**src/rtl/hc595_rx.sv**
```systemverilog
// hc595_rx: serial-to-parallel receiver for a 74HC595-style three-wire link.
// ds/shcp/stcp/oe are synchronized into sys_clk; each shcp rise shifts one bit
// in LSB-first, each stcp rise latches the frame and pulses frame_vld.
// Optional build macro HC595_RX_FRAME_CHK_EN adds a bit counter and frame_err
// (pulses when a latch does not follow exactly DATA_W shifts).
module hc595_rx #(
    parameter int SEG_W = 8,
    parameter int SEL_W = 6
) (
    input  logic             sys_clk,
    input  logic             sys_rst_n,
    input  logic             ds,
    input  logic             shcp,
    input  logic             stcp,
    input  logic             oe,
    output logic [SEG_W-1:0] seg,
    output logic [SEL_W-1:0] sel,
    output logic             frame_vld,
    output logic             frame_err
);

    localparam int DATA_W = SEG_W + SEL_W;

    // synchronizer stages; s3 is only kept where an edge or the oe delay needs it
    logic r_ds_s1, r_ds_s2;
    logic r_shcp_s1, r_shcp_s2, r_shcp_s3;
    logic r_stcp_s1, r_stcp_s2, r_stcp_s3;
    logic r_oe_s1, r_oe_s2, r_oe_s3;

    logic [DATA_W-1:0] r_sr;
    logic [DATA_W-1:0] r_st;
    logic              r_vld_p;

    logic w_shcp_rise;
    logic w_stcp_rise;

    assign w_shcp_rise = r_shcp_s2 & ~r_shcp_s3;
    assign w_stcp_rise = r_stcp_s2 & ~r_stcp_s3;

    // bring the asynchronous link lines into the sys_clk domain
    always_ff @(posedge sys_clk or negedge sys_rst_n) begin
        if (!sys_rst_n) begin
            r_ds_s1   <= 1'b0;
            r_ds_s2   <= 1'b0;
            r_shcp_s1 <= 1'b0;
            r_shcp_s2 <= 1'b0;
            r_shcp_s3 <= 1'b0;
            r_stcp_s1 <= 1'b0;
            r_stcp_s2 <= 1'b0;
            r_stcp_s3 <= 1'b0;
            r_oe_s1   <= 1'b0;
            r_oe_s2   <= 1'b0;
            r_oe_s3   <= 1'b0;
        end else begin
            r_ds_s1   <= ds;
            r_ds_s2   <= r_ds_s1;
            r_shcp_s1 <= shcp;
            r_shcp_s2 <= r_shcp_s1;
            r_shcp_s3 <= r_shcp_s2;
            r_stcp_s1 <= stcp;
            r_stcp_s2 <= r_stcp_s1;
            r_stcp_s3 <= r_stcp_s2;
            r_oe_s1   <= oe;
            r_oe_s2   <= r_oe_s1;
            r_oe_s3   <= r_oe_s2;
        end
    end

    // shift on shcp rise; latch on stcp rise (pre-shift value when both rise)
    always_ff @(posedge sys_clk or negedge sys_rst_n) begin
        if (!sys_rst_n) begin
            r_sr    <= {DATA_W{1'b0}};
            r_st    <= {DATA_W{1'b0}};
            r_vld_p <= 1'b0;
        end else begin
            if (w_shcp_rise) begin
                r_sr <= {r_ds_s2, r_sr[DATA_W-1:1]};
            end else begin
                r_sr <= r_sr;
            end
            if (w_stcp_rise) begin
                r_st <= r_sr;
            end else begin
                r_st <= r_st;
            end
            r_vld_p <= w_stcp_rise;
        end
    end

    // registered parallel outputs; oe uses one extra stage to match data latency
    always_ff @(posedge sys_clk or negedge sys_rst_n) begin
        if (!sys_rst_n) begin
            seg       <= {SEG_W{1'b0}};
            sel       <= {SEL_W{1'b0}};
            frame_vld <= 1'b0;
        end else begin
            if (r_oe_s3) begin
                seg <= {SEG_W{1'b0}};
                sel <= {SEL_W{1'b0}};
            end else begin
                seg <= r_st[DATA_W-1:SEL_W];
                sel <= r_st[SEL_W-1:0];
            end
            frame_vld <= r_vld_p;
        end
    end

`ifdef HC595_RX_FRAME_CHK_EN
    logic [4:0] r_bit_cnt;
    logic       r_err_p;
    logic       r_frame_err;

    // count shifts since the last latch; a shift coinciding with a latch
    // belongs to the next frame, so the count restarts at one
    always_ff @(posedge sys_clk or negedge sys_rst_n) begin
        if (!sys_rst_n) begin
            r_bit_cnt   <= 5'd0;
            r_err_p     <= 1'b0;
            r_frame_err <= 1'b0;
        end else begin
            if (w_stcp_rise && w_shcp_rise) begin
                r_bit_cnt <= 5'd1;
            end else if (w_stcp_rise) begin
                r_bit_cnt <= 5'd0;
            end else if (w_shcp_rise && (r_bit_cnt != 5'd31)) begin
                r_bit_cnt <= r_bit_cnt + 5'd1;
            end else begin
                r_bit_cnt <= r_bit_cnt;
            end
            r_err_p     <= w_stcp_rise && (r_bit_cnt != 5'(DATA_W));
            r_frame_err <= r_err_p;
        end
    end

    assign frame_err = r_frame_err;
`else
    assign frame_err = 1'b0;
`endif

endmodule
```
**config.mk**
```make
export PLATFORM = ihp-sg13g2
export DESIGN_NAME = hc595_rx
export DESIGN_NICKNAME = d
export VERILOG_FILES = /design/src/rtl/hc595_rx.sv
export SDC_FILE = /design/constraint.sdc
export NUM_CORES = 1
export LEC_CHECK = 0
export BUFFER_PORTS_ARGS = -buffer_cell sg13g2_buf_1
export CAP_MARGIN = 20
export CORE_ASPECT_RATIO = 1.25
export CORE_MARGIN = 20
export CORE_UTILIZATION = 50
export CTS_BUF_LIST = sg13g2_buf_2 sg13g2_buf_4 sg13g2_buf_8
export DETAILED_ROUTE_END_ITERATION = 10
export GPL_ROUTABILITY_DRIVEN = 0
export PLACE_DENSITY = 0.88
export SYNTH_ARGS = -nofsm -noshare
export SYNTH_HDL_FRONTEND = slang
export SYNTH_SLANG_ARGS = --single-unit
```
**constraint.sdc**
```tcl
create_clock -name sys_clk -period 0.9 [get_ports sys_clk]
set_clock_uncertainty 0.2 [all_clocks]
set_input_delay 0.18 -clock sys_clk [delete_from_list [all_inputs] [get_ports sys_clk]]
set_output_delay 0.18 -clock sys_clk [all_outputs]
set_load 0.005 [all_outputs]
```
## Word-level counts from Yosys, hierarchy flattened

Index checks and enable logic that the tools add are counted.

- Register bits: 55
- Input bits: 6
- Logic and storage cells: 23

- Mux-type cells: 2
- Bitwise logic cells: 4

Operators by type and width:

| cell | count |
|---|---|
| 8-bit 2-to-1 mux | 1 |
| 6-bit 2-to-1 mux | 1 |
| 1-bit AND | 2 |
| 1-bit inverter | 2 |

## Longest topological paths before layout

Gate-level depths: netlist of the first run.

- Word-level depth: 2
- Mapped depth: 4

## Worst setup path before layout of the first run

OpenSTA, ideal clock, no wires.

- Path kind: register to register
- From: register r_stcp_s2
- To: register r_st[10]
- Arrival time: 0.578 ns
- Slack: 0.000 ns
- Cell stages (with the launch flop): 5
- Buffers on the path: 2
- Cell sequence: dfrbpq_1 > nor2b_2 > buf_8 > buf_8 > mux2_1

- Word-level cells in the longest chain between the ends: 1

RTL lines:

| what | line | RTL |
|---|---|---|
| start: declaration | 27 | `logic r_stcp_s1, r_stcp_s2, r_stcp_s3;` |
| start signal: assignment | 61 | `r_stcp_s2 <= r_stcp_s1;` |
| 1-bit AND | 38 | `assign w_stcp_rise = r_stcp_s2 & ~r_stcp_s3;` |
| net w_stcp_rise | 35 | `logic w_stcp_rise;` |
| end signal: assignment | 73 | `r_st <= {DATA_W{1'b0}};` |
| end signal: assignment | 82 | `r_st <= r_sr;` |
| end signal: assignment | 84 | `r_st <= r_st;` |
| end: declaration | 31 | `logic [DATA_W-1:0] r_st;` |

The timed path passes the listed nets, and every way through them passes these cells.
A chain may end at the register's enable or synchronous reset.

## Final worst setup path of the first run

- From: register r_stcp_s2
- To: register r_st[9]

- Word-level cells in the longest chain between the ends: 1

RTL lines:

| what | line |
|---|---|
| 1-bit AND | 38 |

No other way between the ends.

==> results of run 1 <==
-- cell families after synthesis --
kind of cell	count (synthesis)	share of synthesized area
muxes	28	0.149
other	1	0.00210
DFF	55	0.780
buffers and inverters	5	0.0247
and+or+nand+nor	16	0.0446
-- worst max-delay path, delay by kind of cell (launching register included) --
family / cells / cell delay, ns
flip-flops: 1 / 0.19
multiplexers: 1 / 0.17
AND/OR/NAND/NOR: 1 / 0.16
buffers and inverters: 1 / 0.12
-- power by group through the flow --
stage / clock network [mW] / logic, mW / registers, mW
after floorplan: 0 / 0.438 / 4.42
after global placement: 0 / 0.605 / 4.47
after detailed placement: 0 / 0.638 / 4.51
after CTS: 0.847 / 0.662 / 4.47
after global routing: 0.916 / 0.721 / 4.53
final: 0.822 / 0.665 / 4.48
-- layout make-up --
| cell class | count | area, sq um | area share |
|---|---|---|---|
| sequential | 55 | 2690 | 0.669 |
| multi-input combinational | 44 | 670 | 0.166 |
| timing repair buffer | 42 | 521 | 0.129 |
| clock buffer | 9 | 131 | 0.0324 |
| tie | 1 | 7.26 | 0.00180 |
| clock inverter | 1 | 5.44 | 0.00135 |
-- path summary, 6_finish.rpt --
check / start / endpoint / cells after the start
max: r_stcp_s2 / r_st[9] / 3
min reg2reg: r_oe_s1 / r_oe_s2 / 0
min in group asynchronous: sys_rst_n / r_st[3] / 2
min: r_oe_s1 / r_oe_s2 / 0
max reg2reg: r_stcp_s2 / r_st[9] / 3
max in group asynchronous: sys_rst_n / seg[0] / 3
-- cell usage in the layout (no fill, tap or decap), drive strengths merged --
master       netlist  final
dfrbpq            55     55
nand2b             1      1
dlygate4sd3        0      6
mux2              28     28
buf                5     45
nor2b             15     15
inv                0      1
tielo              1      1
-- registers in the layout, summed over array words and instances (netlist names), 6 cells and up --
| register | cells |
|---|---|
| seg | 8 |
| sel | 6 |
| r_sr | 14 |
| r_st | 14 |
-- layer usage --
layer	GRT usage	up-vias
Metal1	-	488
Metal2	0.111	387
Metal3	0.0559	10
Metal4	0	0
Metal5	0	-
-- repair_timing --
| action | in CTS | in global routing |
|---|---|---|
| setup buffers | 2 | 0 |
| hold buffers | 5 | 1 |
| endpoints found under the setup margin | 13 | 24 |
| gates resized for setup | 0 | 4 |
| endpoints found under the hold margin | 5 | 1 |
==> results.py, run 1 <==
metrics = {
    "clock_network": {
        "cts_made_buffers": 9,
        "htreeDepth": 3,
        "path_clk_slew_ns": 0.05,
        "tritoncts": "done",
        "clock-sinks": 55,
        "cts_max_path_buffers": 2,
        "clk_latency_ns": 0.22,
        "cts-root-buf": "buf_4",
    },
    "synthesis": {
        "synth_nets": 111,
        "yosysMostFrequentCell": "dfrbpq_1",
        "ys_ff_latch": 55,
        "synth_top_area_frac": 0.780,
        "yosys_warnings": 1,
        "syn_area_sq_um": 3460,
        "yosysTopAreaCell": "dfrbpq_1",
        "synthTopCellsByArea": "dfrbpq_1 (78%), mux2_1 (13%), nor2b_1 (3.7%), mux2_2 (2.3%), buf_8 (2.0%)",
        "synth_cells": 105,
        "yosysSeqAreaShare": 0.780,
        "synth_flop_cell": "dfrbpq_1",
        "synth_cell_type_count": 9,
        "avgSynthCellArea_sq_um": 32.9,
        "synth_common_cells": "dfrbpq_1 (55), mux2_1 (24), nor2b_1 (14)",
    },
    "job": {
        "max-cap-violations": 0,
    },
    "timing": {
        "drv_fanout": 0,
        "final_max_slew_viol_count": 0,
        "tightest_slew_ns": 0.144,
        "setup_violations": 14,
        "fin_crit_ns": 0.949,
        "setup_slack_ns": -0.0493,
        "fin_setup_tns_ns": -0.423,
        "fmax_mhz": 1050,
        "holdWs_ns": 0.000976,
        "finalHoldViolCount": 0,
        "rsz0062_at_grt": "yes",
        "max_slew_margin": 0.943,
        "fin_crit_sh": 1.05,
    },
    "outcome": {
        "violations": "setup timing",
        "outcome": "complete, but fails checks",
    },
    "drt": {
        "wl_metal3_um": 1590,
        "drc": 0,
        "wl_metal4_um": 73,
        "drtIter0Drc": 49,
        "drtAntennaViolNets": 0,
        "vias": 885,
        "wl_per_cell_um": 27.8,
        "top_layer": "Metal4",
        "wl_um": 4230,
        "viasPerCell": 5.82,
        "wl_metal2_um": 2570,
        "drt_first_pass_iters": 4,
    },
    "setup_path": {
        "cp-end-kind": "flip-flop",
        "worstPathMaxFanout": 8,
        "cp_slowest_cell": "dfrbpq_1",
        "path_cells": "nor2b_2, buf_8, mux2_1",
        "required_ns": 0.80,
        "r2r_slack_ns": -0.05,
        "cp-start-kind": "flip-flop",
        "cp_data_arrival_time_ns": 0.85,
        "critPathKind": "reg2reg",
        "critical_path.max_stage_delay_ns": 0.19,
    },
    "grt": {
        "gr-total-overflow": 0,
        "grt_max_degree": 9,
        "antenna_found_initial": 0,
        "grt_usage": 0.0403,
        "grt_pass1_wl_um": 6490,
        "grt_pass1_vias": 965,
    },
    "finish": {
        "stdcell_count": 152,
        "final_cell_area_sq_um": 4030,
        "final_core_util": 0.627,
        "drive_gt1_frac": 0.191,
        "nFillCells": 274,
        "num_antenna_cells": 0,
        "fin_nets": 159,
        "area_growth_syn_to_layout_pct": 16.5,
    },
    "die": {
        "dieArea_sq_um": 15200,
        "rows": 23,
        "dieHeight_um": 133,
        "tapCellCount": 0,
        "core_sq_um": 6430,
        "pin_count": 22,
        "die_w_um": 114,
        "initial_core_util": 0.538,
    },
    "pwr": {
        "p_leak_nw": 184,
        "p_per_area_nw_per_um2": 1480,
        "ir_worst_vdd_uv": 4150,
        "netSwitchingFraction": 0.150,
        "clkPwrFrac": 0.138,
        "p_int_mw": 5.07,
        "seq_power_share": 0.751,
        "p_sw_uw": 897,
        "combPwrFrac": 0.112,
        "total_power_mw": 5.97,
    },
    "placement": {
        "placed_cells": 134,
        "place_ws_ns": -0.0499,
        "port-buffer-count": 20,
        "placed_cell_area_sq_um": 3750,
        "hpwl_um": 3080,
    },
    "min_path": {
        "hp-class": "reg2reg",
    },
}
(Power assumes the default switching activity.)
==> inputs of run 2 (changes only) <==
--- a/config.mk
+++ b/config.mk
@@ -5,6 +5,7 @@
 export SDC_FILE = /design/constraint.sdc
 export NUM_CORES = 1
 export LEC_CHECK = 0
+export ABC_AREA = 1
 export BUFFER_PORTS_ARGS = -buffer_cell sg13g2_buf_1
 export CAP_MARGIN = 20
 export CORE_ASPECT_RATIO = 1.25
==> run 2 against run 1 <==
Net effect: the flow finishes with violations (hold timing); combinational power decreased by 40%; synthesized area increased by 7.0%; sequential share of layout area shrank 5.3 points; worst setup slack improved by 0.086 ns; utilization grew 0.53 points; global-route usage grew 0.25 points; first-iteration DRC count is 12% lower; clock power shrank 0.6%; critical path type unchanged; largest power group unchanged.
==> results.py, run 2 <==
metrics = {
    "outcome": {
        "outcome": "complete, but fails checks",
        "violations": "hold timing",
    },
    "synthesis": {
        "synth_flop_cell": "dfrbpq_1",
        "synth_cell_type_count": 13,
        "ys_ff_latch": 55,
        "yosys_warnings": 1,
        "synth_top_area_frac": 0.728,
        "avgSynthCellArea_sq_um": 22.2,
        "yosysTopAreaCell": "dfrbpq_1",
        "syn_area_sq_um": 3700,
        "synth_common_cells": "dfrbpq_1 (55), nand2_1 (38), nand3_1 (28)",
        "yosysMostFrequentCell": "dfrbpq_1",
        "yosysSeqAreaShare": 0.728,
        "synth_cells": 167,
        "synth_nets": 173,
        "synthTopCellsByArea": "dfrbpq_1 (73%), nand2_1 (7.5%), nand3_1 (6.9%), nand2_2 (5.9%), nor2b_1 (3.4%)",
    },
    "drt": {
        "wl_metal3_um": 1740,
        "drtIter0Drc": 43,
        "wl_um": 4340,
        "wl_metal4_um": 63,
        "drtAntennaViolNets": 0,
        "drc": 0,
        "vias": 1155,
        "drt_first_pass_iters": 4,
        "wl_per_cell_um": 19.6,
        "viasPerCell": 5.20,
        "wl_metal2_um": 2540,
    },
    "grt": {
        "grt_max_degree": 9,
        "grt_pass1_vias": 1236,
        "gr-total-overflow": 0,
        "grt_pass1_wl_um": 7290,
        "grt_usage": 0.0429,
        "antenna_found_initial": 0,
    },
    "finish": {
        "drive_gt1_frac": 0.252,
        "area_growth_syn_to_layout_pct": 18.3,
        "final_cell_area_sq_um": 4380,
        "final_cell_mix": "dfrbpq_1 (54), nand2_1 (38), nand3_1 (28)",
        "largestRegisters": "r_sr: 14 flops, r_st: 14 flops, seg: 8 flops",
        "final_core_util": 0.632,
        "num_antenna_cells": 0,
        "nFillCells": 320,
        "fin_nets": 229,
        "layout_commonest_cell": "dfrbpq_1",
    },
    "setup_path": {
        "cp-end-kind": "flip-flop",
        "critPathKind": "reg2reg",
        "worstPathMaxFanout": 7,
        "cp_data_arrival_time_ns": 0.77,
        "cp-start-kind": "flip-flop",
        "required_ns": 0.81,
    },
    "timing": {
        "rsz0062_at_grt": "yes",
        "fin_crit_sh": 0.959,
        "final_max_slew_viol_count": 0,
        "fin_crit_ns": 0.863,
        "drv_fanout": 0,
        "max_slew_margin": 0.953,
        "setup_violations": 0,
        "holdWs_ns": -0.000224,
        "tightest_slew_ns": 0.117,
        "finalHoldViolCount": 1,
        "fmax_mhz": 1160,
    },
    "clock_network": {
        "tritoncts": "done",
        "cts_max_path_buffers": 2,
        "clk_latency_ns": 0.23,
        "clock-sinks": 55,
        "htreeDepth": 3,
        "cts-root-buf": "buf_4",
        "cts_made_buffers": 9,
        "path_clk_slew_ns": 0.05,
    },
    "die": {
        "rows": 24,
        "die_w_um": 117,
        "dieHeight_um": 136,
        "core_sq_um": 6920,
        "initial_core_util": 0.534,
        "pin_count": 22,
        "tapCellCount": 0,
        "dieArea_sq_um": 15900,
    },
    "pwr": {
        "p_per_area_nw_per_um2": 1150,
        "ir_worst_vdd_uv": 8080,
        "p_leak_nw": 192,
    },
    "placement": {
        "hpwl_um": 3190,
        "port-buffer-count": 20,
        "placed_cell_area_sq_um": 4100,
    },
    "job": {
        "max-cap-violations": 0,
    },
    "min_path": {
        "hp-class": "reg2reg",
    },
}
==> run 2: changes by cell type in the layout (fill, tap and decap cells not counted) <==
cell | previous run | this run
nand2b_2 | 1 | 0
dfrbpq_1 | 55 | 54
inv_1 | 1 | 2
dfrbpq_2 | 0 | 1
nand2_2 | 0 | 20
inv_4 | 0 | 1
mux2_2 | 4 | 0
dlygate4sd3_1 | 6 | 7
mux2_1 | 24 | 0
inv_8 | 0 | 1
nand3_1 | 0 | 28
buf_2 | 4 | 14
nor2b_2 | 1 | 0
nand2_1 | 0 | 38
==> run 2: cells by family after synthesis <==
logic type,after synthesis,synth area share
and+or+nand+nor,100,0.236
other,1,0.00196
buffers and inverters,11,0.0333
DFF,55,0.728
==> run 2: stage by stage <==
stage          setup TNS (ns)  std cells  total power [mW]  setup WS, ns
2_1_floorplan               0        167              4.07        0.0850
3_3_place_gp                0        204              4.23        0.0595
3_5_place_dp                0        204              4.25        0.0424
4_1_cts                     0        221              5.08      0.000372
5_1_grt               -0.0235        222              5.23       -0.0116
6_report                    0        222              5.05        0.0371
==> run 2: power by group <==
group	switching (mW)	total, mW	internal (mW)
clock network	0.446	0.817	0.371
registers	0.115	3.84	3.72
logic	0.171	0.398	0.227
total	0.732	5.05	4.32
==> run 2: path summary, 6_finish.rpt <==
check	startpoint	end	slack [ns]	depth (start not counted)
worst min-delay path	r_vld_p	frame_vld	-0.0002	0
worst min register to register	r_vld_p	frame_vld	-0.0002	0
max in group asynchronous	sys_rst_n	r_sr[9]	0.30	3
worst max register to register	r_stcp_s3	r_st[11]	0.04	4
min in group asynchronous	sys_rst_n	r_st[5]	0.06	2
worst max-delay path	r_stcp_s3	r_st[11]	0.04	4
==> run 2: metal layers <==
layer,global-route usage,part of all wire
Metal5,0,0
Metal4,0,0.015
Metal3,0.0594,0.40
Metal2,0.122,0.58
==> run 2: timing repair <==
action,CTS,global route
setup buffers,0,1
hold buffers,7,0
endpoints found under the hold margin,7,0
resized for setup,0,10
setup endpoints to repair,0,21
==> run 2: worst max-delay path, cell delays in order (launching register included) <==
cell      delay [ns]
dfrbpq_1        0.23
inv_8           0.04
buf_2           0.10
nand3_1         0.12
nand2_2         0.06
==> run 2: area by class of cell <==
cell class	instances	area, sq um	share of cell area
sequential	55	2700	0.616
clock inverter	1	5.44	0.00124
clock buffer	9	131	0.0299
timing repair buffer	53	628	0.143
inverter	3	34.5	0.00788
tie	1	7.26	0.00166
multi-input combinational	100	875	0.200
